[src/rtl/mem_bridge.sv]
// mem_bridge: turns the core's level-held read/write requests into req/gnt/rvalid bus beats and stalls the core until done
//   clk_i, reset_i (async, active-low)
//   core: rd_req_i/rd_addr_i, wr_req_i/wr_addr_i/wr_data_i/wr_be_i in; stall_o, done_o, rd_valid_o, rd_data_o, err_o out
//   bus:  bus_req_o, bus_we_o, bus_addr_o, bus_wdata_o, bus_be_o out; bus_gnt_i, bus_rvalid_i, bus_rdata_i in
module mem_bridge #(
    parameter int unsigned TIMEOUT_CYCLES = 64
) (
    input  logic        clk_i,
    input  logic        reset_i,
    input  logic        rd_req_i,
    input  logic [31:0] rd_addr_i,
    input  logic        wr_req_i,
    input  logic [31:0] wr_addr_i,
    input  logic [31:0] wr_data_i,
    input  logic [3:0]  wr_be_i,
    output logic        stall_o,
    output logic        done_o,
    output logic        rd_valid_o,
    output logic [31:0] rd_data_o,
    output logic        err_o,
    output logic        bus_req_o,
    output logic        bus_we_o,
    output logic [31:0] bus_addr_o,
    output logic [31:0] bus_wdata_o,
    output logic [3:0]  bus_be_o,
    input  logic        bus_gnt_i,
    input  logic        bus_rvalid_i,
    input  logic [31:0] bus_rdata_i
);
    typedef enum logic [2:0] {IDLE, WR_REQ, RD_REQ, RD_WAIT, DONE} state_t;
    state_t      state;
    logic        rd_op;
    logic [31:0] rd_addr;
    logic [31:0] wr_addr;
    logic [31:0] wr_data;
    logic [3:0]  wr_be;
    logic [31:0] cnt;
    logic        timeout;
    // cnt holds the number of cycles already spent in RD_REQ/RD_WAIT; this cycle is the last one allowed
    assign timeout = (TIMEOUT_CYCLES != 32'd0) && (cnt + 32'd1 == TIMEOUT_CYCLES);
    always_ff @(posedge clk_i or negedge reset_i) begin
        if (!reset_i) begin
            state     <= IDLE;
            rd_op     <= 1'b0;
            rd_addr   <= '0;
            wr_addr   <= '0;
            wr_data   <= '0;
            wr_be     <= '0;
            cnt       <= '0;
            rd_data_o <= '0;
            err_o     <= 1'b0;
        end else begin
            case (state)
                IDLE: if (rd_req_i || wr_req_i) begin
                    rd_op   <= rd_req_i;
                    rd_addr <= rd_addr_i;
                    wr_addr <= wr_addr_i;
                    wr_data <= wr_data_i;
                    wr_be   <= wr_be_i;
                    cnt     <= '0;
                    state   <= wr_req_i ? WR_REQ : RD_REQ;
                end
                WR_REQ: if (bus_gnt_i) begin
                    cnt   <= '0;
                    state <= rd_op ? RD_REQ : DONE;
                end
                RD_REQ: begin
                    cnt <= cnt + 32'd1;
                    if (timeout) begin
                        err_o     <= 1'b1;
                        rd_data_o <= 32'hDEAD_BEEF;
                        state     <= DONE;
                    end else if (bus_gnt_i) begin
                        state <= RD_WAIT;
                    end
                end
                RD_WAIT: begin
                    cnt <= cnt + 32'd1;
                    // data arriving on the last allowed cycle beats the timeout
                    if (bus_rvalid_i) begin
                        rd_data_o <= bus_rdata_i;
                        state     <= DONE;
                    end else if (timeout) begin
                        err_o     <= 1'b1;
                        rd_data_o <= 32'hDEAD_BEEF;
                        state     <= DONE;
                    end
                end
                DONE:    state <= IDLE;
                default: state <= IDLE;
            endcase
        end
    end
    // gated by reset_i so a held request cannot keep the core stalled while in reset
    assign stall_o     = reset_i && ((state inside {WR_REQ, RD_REQ, RD_WAIT}) || (state == IDLE && (rd_req_i || wr_req_i)));
    assign done_o      = state == DONE;
    assign rd_valid_o  = done_o && rd_op;
    assign bus_req_o   = state == WR_REQ || state == RD_REQ;
    assign bus_we_o    = state == WR_REQ;
    assign bus_addr_o  = (state == WR_REQ ? wr_addr : state == RD_REQ ? rd_addr : 32'h0) & 32'hFFFF_FFFC;
    assign bus_wdata_o = state == WR_REQ ? wr_data : 32'h0;
    assign bus_be_o    = state == WR_REQ ? wr_be : state == RD_REQ ? 4'hF : 4'h0;
endmodule

[config.mk]
export PLATFORM = ihp-sg13g2
export DESIGN_NAME = mem_bridge
export DESIGN_NICKNAME = d
export VERILOG_FILES = /design/src/rtl/mem_bridge.sv
export SDC_FILE = /design/constraint.sdc
export NUM_CORES = 1
export LEC_CHECK = 0
export ABC_AREA = 1
export BUFFER_PORTS_ARGS = -buffer_cell sg13g2_buf_1
export CORE_MARGIN = 25
export CORE_UTILIZATION = 41
export CTS_CLUSTER_DIAMETER = 150
export CTS_CLUSTER_SIZE = 4
export DETAILED_ROUTE_END_ITERATION = 6
export GPL_TIMING_DRIVEN = 0
export PLACE_DENSITY = 0.72
export SETUP_SLACK_MARGIN = 0.02
export SLEW_MARGIN = 0
export SYNTH_ARGS = -nofsm -noshare
export SYNTH_HDL_FRONTEND = slang
export SYNTH_SLANG_ARGS = --single-unit
[constraint.sdc]
create_clock -name clk_i -period 4.3 [get_ports clk_i]
set_input_delay 0.645 -clock clk_i [delete_from_list [all_inputs] [get_ports clk_i]]
set_output_delay 0.645 -clock clk_i [all_outputs]
set_load 0.02 [all_outputs]
[ihp-sg13g2_excerpts/config.mk]
# From ihp-sg13g2/config.mk (excerpt)
# The design's config.mk overrides what is set with ?=.
export DONT_USE_CELLS += \
sg13g2_lgcp_1 \
sg13g2_sighold \
sg13g2_slgcp_1 \
sg13g2_dfrbp_2
export CORE_MARGIN ?= 17.5
export PLACE_DENSITY ?= 0.65
export MIN_ROUTING_LAYER    ?= Metal2
export MAX_ROUTING_LAYER    ?= Metal5
[ihp-sg13g2_excerpts/tech.lef]
# From ihp-sg13g2/lef/sg13g2_tech.lef (excerpt)
LAYER Metal1
  TYPE ROUTING ;
  DIRECTION HORIZONTAL ;
  PITCH 0.42 ;
  WIDTH 0.16 ;
END Metal1
LAYER Metal2
  TYPE ROUTING ;
  DIRECTION VERTICAL ;
  PITCH 0.48 ;
  WIDTH 0.20 ;
END Metal2
LAYER Metal3
  TYPE ROUTING ;
  DIRECTION HORIZONTAL ;
  PITCH 0.42 ;
  WIDTH 0.20 ;
END Metal3
LAYER Metal4
  TYPE ROUTING ;
  DIRECTION VERTICAL ;
  PITCH 0.48 ;
  WIDTH 0.20 ;
END Metal4
LAYER Metal5
  TYPE ROUTING ;
  DIRECTION HORIZONTAL ;
  PITCH 0.42 ;
  WIDTH 0.20 ;
END Metal5
# From ihp-sg13g2/lef/sg13g2_stdcell.lef (excerpt)
SITE CoreSite
  CLASS CORE ;
  SIZE 0.48 BY 3.78 ;
END CoreSite
[ihp-sg13g2_excerpts/setRC.tcl]
# From ihp-sg13g2/setRC.tcl (excerpt)
# kohm/um and pF/um, for estimates until the routed wires are extracted.
set_layer_rc -layer Metal2 -resistance 2.53519E-03 -capacitance 1.69121E-04
set_layer_rc -layer Metal3 -resistance 1.54329E-03 -capacitance 1.82832E-04
set_layer_rc -layer Metal4 -resistance 6.31424E-04 -capacitance 1.66454E-04
set_layer_rc -layer Metal5 -resistance 6.84051E-04 -capacitance 8.57431E-05
set_wire_rc -signal -resistance 2.07259E-03 -capacitance 1.73072E-04
set_wire_rc -clock -resistance 2.48603E-03 -capacitance 1.44812E-04
[ihp-sg13g2_excerpts/cells.lib]
/* Parts of the Liberty data used for synthesis and timing (excerpt, values as in the source). It
   holds, for a selection of cell families, the type with the most total area after synthesis. Some
   cells of the worst setup path after synthesis are included. Delay tables are given for some arcs
   of that path, cut to the rows and columns near its slews and loads. Where several tables fit an
   arc's edges, the slowest sets its delay; tables that set no delay on this path are left out. The
   other tables are samples, cut to their first index points. Other cells, attributes and tables are
   omitted. */
/* ihp-sg13g2/lib/sg13g2_stdcell_typ_1p20V_25C.lib */
library (sg13g2_stdcell_typ_1p20V_25C) {
  delay_model : table_lookup;
  capacitive_load_unit (1,pf);
  leakage_power_unit : "1pW";
  time_unit : "1ns";
  voltage_unit : "1V";
  nom_temperature : 25;
  nom_voltage : 1.2;
  operating_conditions (sg13g2_stdcell_typ_1p20V_25C) {
    process : 1;
    temperature : 25;
    voltage : 1.2;
  }
  lu_table_template (TIMING_DELAY_7x7ds1) {
    variable_1 : input_net_transition;
    variable_2 : total_output_net_capacitance;
  }
  power_lut_template (passive_POWER_7x1ds1) {
    variable_1 : input_transition_time;
  }
  cell (sg13g2_a21o_1) {
    area : 12.7008;
    pin (X) {
      direction : "output";
      function : "((A1*A2)+B1)";
      max_capacitance : 0.3;
      timing () {
        related_pin : "B1";
        timing_sense : positive_unate;
        timing_type : combinational;
        when : "(A1 * !A2)";
        cell_fall (TIMING_DELAY_7x7ds1) {
          index_1 ("0.0186, 0.0966");
          index_2 ("0.001, 0.0234");
          values ( \
            "0.0901402, 0.154753", \
            "0.12255, 0.187535" \
          );
        }
      }
    }
    pin (A1) {
      direction : "input";
      capacitance : 0.00271758;
    }
    pin (A2) {
      direction : "input";
      capacitance : 0.00280734;
    }
    pin (B1) {
      direction : "input";
      capacitance : 0.00263163;
    }
  }
  cell (sg13g2_buf_1) {
    area : 7.2576;
    pin (X) {
      direction : "output";
      function : "A";
      max_capacitance : 0.3;
      timing () {
        related_pin : "A";
        timing_sense : positive_unate;
        timing_type : combinational;
        cell_rise (TIMING_DELAY_7x7ds1) {
          index_1 ("0.0186, 0.0966, 0.174, 0.3294");
          index_2 ("0.001, 0.0234, 0.039");
          values ( \
            "0.0497009, 0.115315, 0.158891", \
            "0.0829743, 0.149228, 0.192875", \
            "0.103788, 0.170779, 0.214343", \
            "0.132908, 0.202704, 0.246186" \
          );
        }
      }
    }
    pin (A) {
      direction : "input";
      capacitance : 0.00226339;
    }
  }
  cell (sg13g2_dfrbpq_1) {
    area : 48.9888;
    cell_leakage_power : 510.516;
    pin (Q) {
      direction : "output";
      function : "IQ";
      max_capacitance : 0.3;
    }
    pin (CLK) {
      direction : "input";
      capacitance : 0.00276968;
      internal_power () {
        rise_power (passive_POWER_7x1ds1) {
          index_1 ("0.0186, 0.0966");
          values ( \
            "0.0110468, 0.0106605" \
          );
        }
      }
    }
    pin (D) {
      direction : "input";
      capacitance : 0.00141962;
    }
    pin (RESET_B) {
      direction : "input";
      capacitance : 0.00508666;
    }
    ff (IQ,IQN) {
      clear : "RESET_B'";
      clocked_on : "CLK";
      next_state : "D";
    }
  }
  cell (sg13g2_inv_1) {
    area : 5.4432;
    pin (Y) {
      direction : "output";
      function : "!(A)";
      max_capacitance : 0.3;
      timing () {
        related_pin : "A";
        timing_sense : negative_unate;
        timing_type : combinational;
        cell_fall (TIMING_DELAY_7x7ds1) {
          index_1 ("0.0186, 0.0966, 0.174");
          index_2 ("0.001, 0.0234, 0.039");
          values ( \
            "0.0198838, 0.0721482, 0.106608", \
            "0.0396842, 0.11785, 0.155482", \
            "0.0504068, 0.151895, 0.196172" \
          );
        }
      }
    }
    pin (A) {
      direction : "input";
      capacitance : 0.00286745;
    }
  }
  cell (sg13g2_mux2_1) {
    area : 18.144;
    cell_leakage_power : 246.339;
    pin (X) {
      direction : "output";
      function : "(!S*A0)+(S*A1)";
      max_capacitance : 0.3;
    }
    pin (A0) {
      direction : "input";
      capacitance : 0.00278055;
    }
    pin (A1) {
      direction : "input";
      capacitance : 0.00288461;
    }
    pin (S) {
      direction : "input";
      capacitance : 0.00505031;
    }
  }
  cell (sg13g2_nand2_1) {
    area : 7.2576;
    cell_leakage_power : 81.2456;
    pin (Y) {
      direction : "output";
      function : "!(A*B)";
      max_capacitance : 0.3;
      timing () {
        related_pin : "A";
        timing_sense : negative_unate;
        timing_type : combinational;
        cell_fall (TIMING_DELAY_7x7ds1) {
          index_1 ("0.0186, 0.0966, 0.174");
          index_2 ("0.001, 0.0234, 0.039");
          values ( \
            "0.0301493, 0.124142, 0.187883", \
            "0.0529312, 0.165599, 0.230177", \
            "0.0657727, 0.201198, 0.27019" \
          );
        }
      }
    }
    pin (A) {
      direction : "input";
      capacitance : 0.00288593;
    }
    pin (B) {
      direction : "input";
      capacitance : 0.00297812;
    }
  }
  cell (sg13g2_nand2b_1) {
    area : 9.072;
    pin (Y) {
      direction : "output";
      function : "!(!A_N*B)";
      max_capacitance : 0.3;
      timing () {
        related_pin : "A_N";
        timing_sense : positive_unate;
        timing_type : combinational;
        cell_rise (TIMING_DELAY_7x7ds1) {
          index_1 ("0.0186, 0.0966");
          index_2 ("0.001, 0.0234");
          values ( \
            "0.0520899, 0.117563", \
            "0.0854411, 0.151485" \
          );
        }
      }
    }
    pin (A_N) {
      direction : "input";
      capacitance : 0.00224218;
    }
    pin (B) {
      direction : "input";
      capacitance : 0.00302537;
    }
  }
  cell (sg13g2_nor2_1) {
    area : 7.2576;
    pin (Y) {
      direction : "output";
      function : "!(A+B)";
      max_capacitance : 0.3;
      timing () {
        related_pin : "B";
        timing_sense : negative_unate;
        timing_type : combinational;
        cell_rise (TIMING_DELAY_7x7ds1) {
          index_1 ("0.0186, 0.0966, 0.174");
          index_2 ("0.001, 0.0234, 0.039");
          values ( \
            "0.0354437, 0.167884, 0.257977", \
            "0.0583183, 0.203188, 0.293381", \
            "0.0706742, 0.236449, 0.327929" \
          );
        }
      }
    }
    pin (A) {
      direction : "input";
      capacitance : 0.00304068;
    }
    pin (B) {
      direction : "input";
      capacitance : 0.00291906;
    }
  }
  cell (sg13g2_o21ai_1) {
    area : 9.072;
    cell_leakage_power : 126.64;
    pin (Y) {
      direction : "output";
      function : "!((A1+A2)*B1)";
      max_capacitance : 0.3;
      timing () {
        related_pin : "B1";
        timing_sense : negative_unate;
        timing_type : combinational;
        when : "(!A1 * A2)";
        cell_rise (TIMING_DELAY_7x7ds1) {
          index_1 ("0.0186, 0.0966");
          index_2 ("0.001, 0.0234");
          values ( \
            "0.0262113, 0.103863", \
            "0.049992, 0.147256" \
          );
        }
      }
    }
    pin (A1) {
      direction : "input";
      capacitance : 0.00337155;
    }
    pin (A2) {
      direction : "input";
      capacitance : 0.0033406;
    }
    pin (B1) {
      direction : "input";
      capacitance : 0.00320963;
    }
  }
}
* Word-level counts from Yosys, hierarchy flattened *
Cells that the tools add are included.

word-level totals
  bits in registers = 169
  bits in latches = 0
  RAM bits = 0
  ROM bits = 0
  input bits = 138
  output and inout port bits = 106
  logic and storage cells = 58
  memories kept = 0

cells by class
  add/sub/neg operators = 1
  multipliers = 0
  div/mod/pow operators = 0
  order comparisons = 0
  eq/ne operators = 10
  shift operators = 0
  multiplexer cells = 23
  bitwise operators = 0
  reduce and logical (&&, ||, !) cells = 15

operators by type and width
  cell                                                                     count
  32-bit 2-to-1 mux                                                        7
  32-bit one-hot mux with 3 select lines                                   1
  32-bit one-hot mux with 2 select lines                                   1
  32-bit by 1-bit adder with 32-bit output, second input constant          1
  32-bit by 7-bit equality test with 1-bit output, second input constant   1
  3-bit 2-to-1 mux                                                         7
  3-bit one-hot mux with 4 select lines                                    1
  4-bit 2-to-1 mux                                                         2
  3-bit by 2-bit equality test with 1-bit output, second input constant    2
  3-bit inequality test, second input constant                             2
  3-bit nonzero test                                                       2
  2-bit by 1-bit inequality test with 1-bit output, second input constant  2
  2-bit AND reduction                                                      2
  4-bit AND reduction                                                      1
  3-bit by 1-bit equality test with 1-bit output, second input constant    1
  3-bit equality test, second input constant                               1
  1-bit logical AND                                                        3
  3-bit zero test                                                          1
  1-bit logical OR                                                         3
  3-bit AND reduction                                                      1
  1-bit 2-to-1 mux                                                         2
  2-bit 2-to-1 mux                                                         1
  2-bit inequality test, second input constant                             1
  1-bit one-hot mux with 2 select lines                                    1
  other kinds (2)                                                          2

* Depth between registers and ports, before layout *
  word-level depth = 5
  gate-level depth with buffers = 24
  gate-level depth less buffers = 23

* Worst setup path before layout *
OpenSTA, ideal clock, no wires.

  path type = input-to-output
  start = input wr_req_i
  end = output bus_addr_o[10]
  arrival time = 2.005 ns
  data required time = 3.655 ns
  setup slack = 1.650 ns
  cell stages on the path = 14
  path buffers = 4
  path through = nand2b_1 > nor2_1 > a21o_1 > nor2_1 > buf_1 > inv_1 > nor2_1 > buf_1 > inv_1 > nor2_1 > buf_1 > buf_1 > nand2_1 > o21ai_1

RTL lines
  element          RTL line  RTL
  start, declared  12        input logic wr_req_i,
  end, declared    23        output logic [31:0] bus_addr_o,

* Worst setup path after layout *
  start = register state[1]
  end = output bus_addr_o[30]

between the ends
  cells in the longest elaborated chain, start to end = 3
  elaborated cells between the ends (all ways) = 4
  those cells by class = eq/ne: 2; mux: 2

RTL lines
  element                                         RTL line  RTL
  start, declared                                 31        state_t state;
  start signal, assigned                          61        state <= wr_req_i ? WR_REQ : RD_REQ;
  start signal, assigned                          65        state <= rd_op ? RD_REQ : DONE;
  3-bit by 2-bit equality test with 1-bit output  100       assign bus_addr_o = (state == WR_REQ ? wr_addr : state == RD_REQ ? rd_addr : 32'h0) & 32'hFFFF_FFFC;
  32-bit 2-to-1 mux                               100
  32-bit 2-to-1 mux (*)                           100

Mark *: on every way between the ends. The rest lies on a longest branch, timed or not.

* The excerpt's cells in the synthesized netlist *
instances and area
  cell type                      count  area of all instances (um^2)
  dfrbpq_1                       165    8,083.2
  mux2_1                         66     1,197.5
  nand2_1                        161    1,168.5
  o21ai_1                        102    925.3
  inv_1                          89     484.4
  buf_1                          46     333.8
  nand2b_1                       25     226.8
  nor2_1                         27     196.0
  a21o_1                         5      63.5
  types not in the excerpt (17)  179    1,857.6
  total                          865    14,536.6

* Cell delays on the worst setup path before layout *
OpenSTA, ideal clock, no wires.

launch
  path type = input-to-output
  arrival at the input port = 0.6450 ns

arcs
  cell type  timing arc  edge in and out  input transition (ns)  load (pF)  cell delay (ns)
  nand2b_1   A_N to Y    rise to rise     0.0000                 0.0063     0.0596
  nor2_1     B to Y      rise to fall     0.0450                 0.0054     0.0409
  a21o_1     B1 to X     fall to fall     0.0292                 0.0085     0.1161
  nor2_1     B to Y      fall to rise     0.0443                 0.0023     0.0508
  buf_1      A to X      rise to rise     0.0430                 0.0213     0.1198
  inv_1      A to Y      rise to fall     0.0956                 0.0277     0.1277
  nor2_1     B to Y      fall to rise     0.1003                 0.0023     0.0673
  buf_1      A to X      rise to rise     0.0542                 0.0220     0.1266
  inv_1      A to Y      rise to fall     0.0983                 0.0118     0.0778
  nor2_1     B to Y      fall to rise     0.0562                 0.0054     0.0736
  buf_1      A to X      rise to rise     0.0693                 0.0277     0.1494
  buf_1      A to X      rise to rise     0.1212                 0.0293     0.1725
  nand2_1    A to Y      rise to fall     0.1278                 0.0031     0.0696
  o21ai_1    B1 to Y     fall to rise     0.0501                 0.0200     0.1084

end of the path
  arrival time = 2.0052 ns
  data required time = 3.6550 ns
  setup slack = 1.6498 ns

==> impl_metrics.csv <==
group,metric,value,unit
logic_synthesis,ys_ff_latch,165,
finish,drive_above_1_share,0.0503,
cts,cts-root-buf,"buf_8",
floorplan,initial_core_util,0.418,
sta,tightest_slew,0.368,ns
logic_synthesis,synth-seq-area-share,0.556,
sta,skew,0.00590,ns
grt,grt_use_total,0.0865,
setup_path,setup.worst_path.end_class,"output port",
floorplan,die_w,238,um
logic_synthesis,synthFlopType,"dfrbpq_1",
cts,clk_latency,0.37,ns
cts,cts_buffer_depth,3,
route,wl,37500,um
logic_synthesis,yosysMostFrequentCell,"dfrbpq_1",
cts,cts.htree.levels,5,
place,gp_congestion,0.585,
sta,setup_violations,0,
route,viasPerCell,5.77,
route,first_iter_violations,369,
sta,finalHoldWorstSlack,0.285,ns
logic_synthesis,yosysWarningCount,1,
flow_run,drv_cap,0,
cts,cts_setup_buffers,0,
finish,post-route-cell-area,18300,um^2
route,dr.pass1.iters,5,
sta,drv_slew,0,
logic_synthesis,syn_inst,865,
setup_path,path_class,"flip-flop to output port",
run_status,outcome,"finished, violations left",
logic_synthesis,synth_cell_type_count,26,
hold_path,hold_end,"err_o",
setup_path,timing.rr.end,"rd_data_o[14]",
floorplan,design.die.area,56800,um^2
logic_synthesis,synth_top_area_frac,0.556,
setup_path,cpMostUsedCell,"buf_1",
logic_synthesis,yosys-top-cells-area,"dfrbpq_1 56%, mux2_1 8.2%, nand2_1 8.0%, o21ai_1 6.4%, inv_1 3.3%",
hold_path,hold_path.class,"flip-flop to flip-flop",
logic_synthesis,avgSynthCellArea,16.8,um^2
sta,rsz0062_at_grt,"false",
power,peakVddDrop,10500,uV
route,drc,0,
route,ant_nets,0,
logic_synthesis,ys_top_cells_by_count,"165 x dfrbpq_1, 161 x nand2_1, 102 x o21ai_1",
sta,hold_violations,0,
grt,overflow,0,
power,power_density,389,nW/um^2
setup_path,start_kind,"flip-flop",
cts,cts_hold_buf,0,
setup_path,worstPathArrival,3.21,ns
setup_path,slowest_delay,0.22,ns
floorplan,pin_count,244,
setup_path,r2r_cells,20,
grt,grt_pass1_wl,56300,um
place,dp_hpwl,30200,um
route,wl_per_cell,30.4,um
sta,fin_crit,3.85,ns
place,io_buffers,237,
sta,fin_crit_sh,0.896,
hold_path,min_path_cells,2,
route,via_count,7111,
setup_path,cp_max_fo,8,
cts,cts_tree,"built",
grt,grt_max_degree,17,
setup_path,regToRegSetupSlack,0.76,ns
floorplan,nWellTaps,0,
place,dpl-instance-area,16800,um^2
finish,fillers,1964,
run_status,violations,"max-fanout violations",
finish,fin_nets,1368,
setup_path,required,3.65,ns
power,p_leak,1140,nW
finish,antenna_cells,0,
setup_path,r2r-start,"cnt[1]",
sta,relSlewSlack,0.853,
setup_path,crit_slowest_cell,"buf_1",
cts,cts.sinks,165,
cts,cts_buffers,49,
logic_synthesis,synth_top_cell_by_area,"dfrbpq_1",
sta,drv_fanout,1,
finish,area_growth_syn_to_layout,26.2,%
floorplan,num_rows,49,
logic_synthesis,synth.cell_area,14500,um^2
hold_path,worstHoldStart,"err_o",
setup_path,path_cells,"buf_1 -> nor2_1 -> inv_1 -> nor2_1 -> nand2b_1 -> nor2_1 -> a21o_1 -> nor2_1 -> buf_1 -> inv_1 -> buf_1 -> nor2_1 -> buf_1 -> inv_1 -> nor2_1 -> buf_1 -> buf_1 -> buf_1 -> buf_2 -> nand2_1 -> o21ai_1 -> buf_1",
floorplan,die_h,238,um
sta,fmax,0.260,GHz
grt,grt_pass1_vias,7636,
floorplan,core,34800,um^2
grt,antenna_found_initial,0,
cts,path_clk_slew,0.03,ns
==> how the worst max path moves through the flow <==
stage | from | end | cells after the start
3_5_place_dp | wr_req_i | bus_addr_o[30] | 19
4_1_cts | state[1] | bus_addr_o[30] | 20
5_1_grt | state[1] | bus_addr_o[30] | 20
6_report | state[1] | bus_addr_o[30] | 22
2_1_floorplan | wr_req_i | bus_addr_o[10] | 14
3_3_place_gp | reset_i | stall_o | 4
==> state kept, by name (all words and copies together) (netlist names) <==
name / flops
cnt: 32
state: 3
rd_op: 1
wr_be: 4
rd_data_o: 32
err_o: 1
wr_data: 32
wr_addr: 30
rd_addr: 30
==> routing by layer <==
layer   vias up  track usage  wire, um
Metal5        -            0         0
Metal4        0     0.000828       589
Metal3       84        0.148     17800
Metal2     3326        0.202     19100
Metal1     3701            -         -
==> kinds of logic (layout without fill, tap and decap cells) <==
family / after synthesis / after routing / synth area share
flip-flops: 165 / 165 / 0.556
buffers and inverters: 139 / 506 / 0.0609
XOR/XNOR: 10 / 10 / 0.00999
multiplexers: 66 / 66 / 0.0824
AO/OA/AOI/OAI: 135 / 135 / 0.0866
AND/OR/NAND/NOR: 349 / 349 / 0.204
other: 1 / 2 / 0.000499
==> what timing repair did <==
action / CTS / global route
setup endpoints to repair: 0 / 3
endpoints found under the hold margin: 0 / 0
resized for setup: 0 / 1
==> power breakdown <==
| part | switching (mW) | total (mW) | internal (mW) |
|---|---|---|---|
| Clock | 0.523 | 1.63 | 1.11 |
| Combinational | 1.46 | 2.38 | 0.925 |
| Sequential | 0.182 | 3.12 | 2.94 |
| Total | 2.16 | 7.13 | 4.97 |
==> per-stage QoR <==
stage	setup TNS, ns	total power, mW	std cells	util	setup slack (ns)
floorplan	0	4.60	866	-	1.65
global placement	-90.24	5.35	1103	0.468	-1.15
detailed placement	0	5.52	1179	0.484	0.492
CTS	0	7.16	1233	0.528	0.310
global route	0	7.50	1233	0.528	0.0667
finish	0	7.13	1233	0.528	0.447
==> final cells by class <==
| cell class | count | area, um^2 | area share |
|---|---|---|---|
| sequential | 165 | 8080 | 0.441 |
| multi-input combinational | 560 | 5560 | 0.303 |
| timing repair buffer | 313 | 2270 | 0.124 |
| clock buffer | 49 | 1500 | 0.0820 |
| inverter | 89 | 484 | 0.0264 |
| buffer | 50 | 401 | 0.0219 |
| clock inverter | 5 | 27.2 | 0.00148 |
| tie | 2 | 14.5 | 0.000791 |
==> cells in the final DEF (no fill, tap or decap), types with 3 or more instances in the layout <==
master    netlist  layout
nor3_2          4       4
buf_4           3       3
nor2b_1        38      38
buf_1          46     358
nand3b_1       21      21
a21o_1          5       5
dfrbpq_1      165     165
nand3_1        47      47
xnor2_1         9       9
a21oi_1        19      19
mux2_1         66      66
nor3_1         11      11
nand2b_1       25      25
nand4_1        10      10
buf_16          0      16
o21ai_1       102     102
a22oi_1         9       9
inv_1          89      94
nor2_1         27      27
nand2_1       161     161
buf_8           1      34
==> worst max-delay path, delay by kind of cell (launching register included) <==
family / cells / cell delay [ns]
buffers and inverters: 12 / 1.86
AND/OR/NAND/NOR: 8 / 0.61
AO/OA/AOI/OAI: 2 / 0.20
flip-flops: 1 / 0.17
Note: power is estimated with default switching activity, not from simulation.
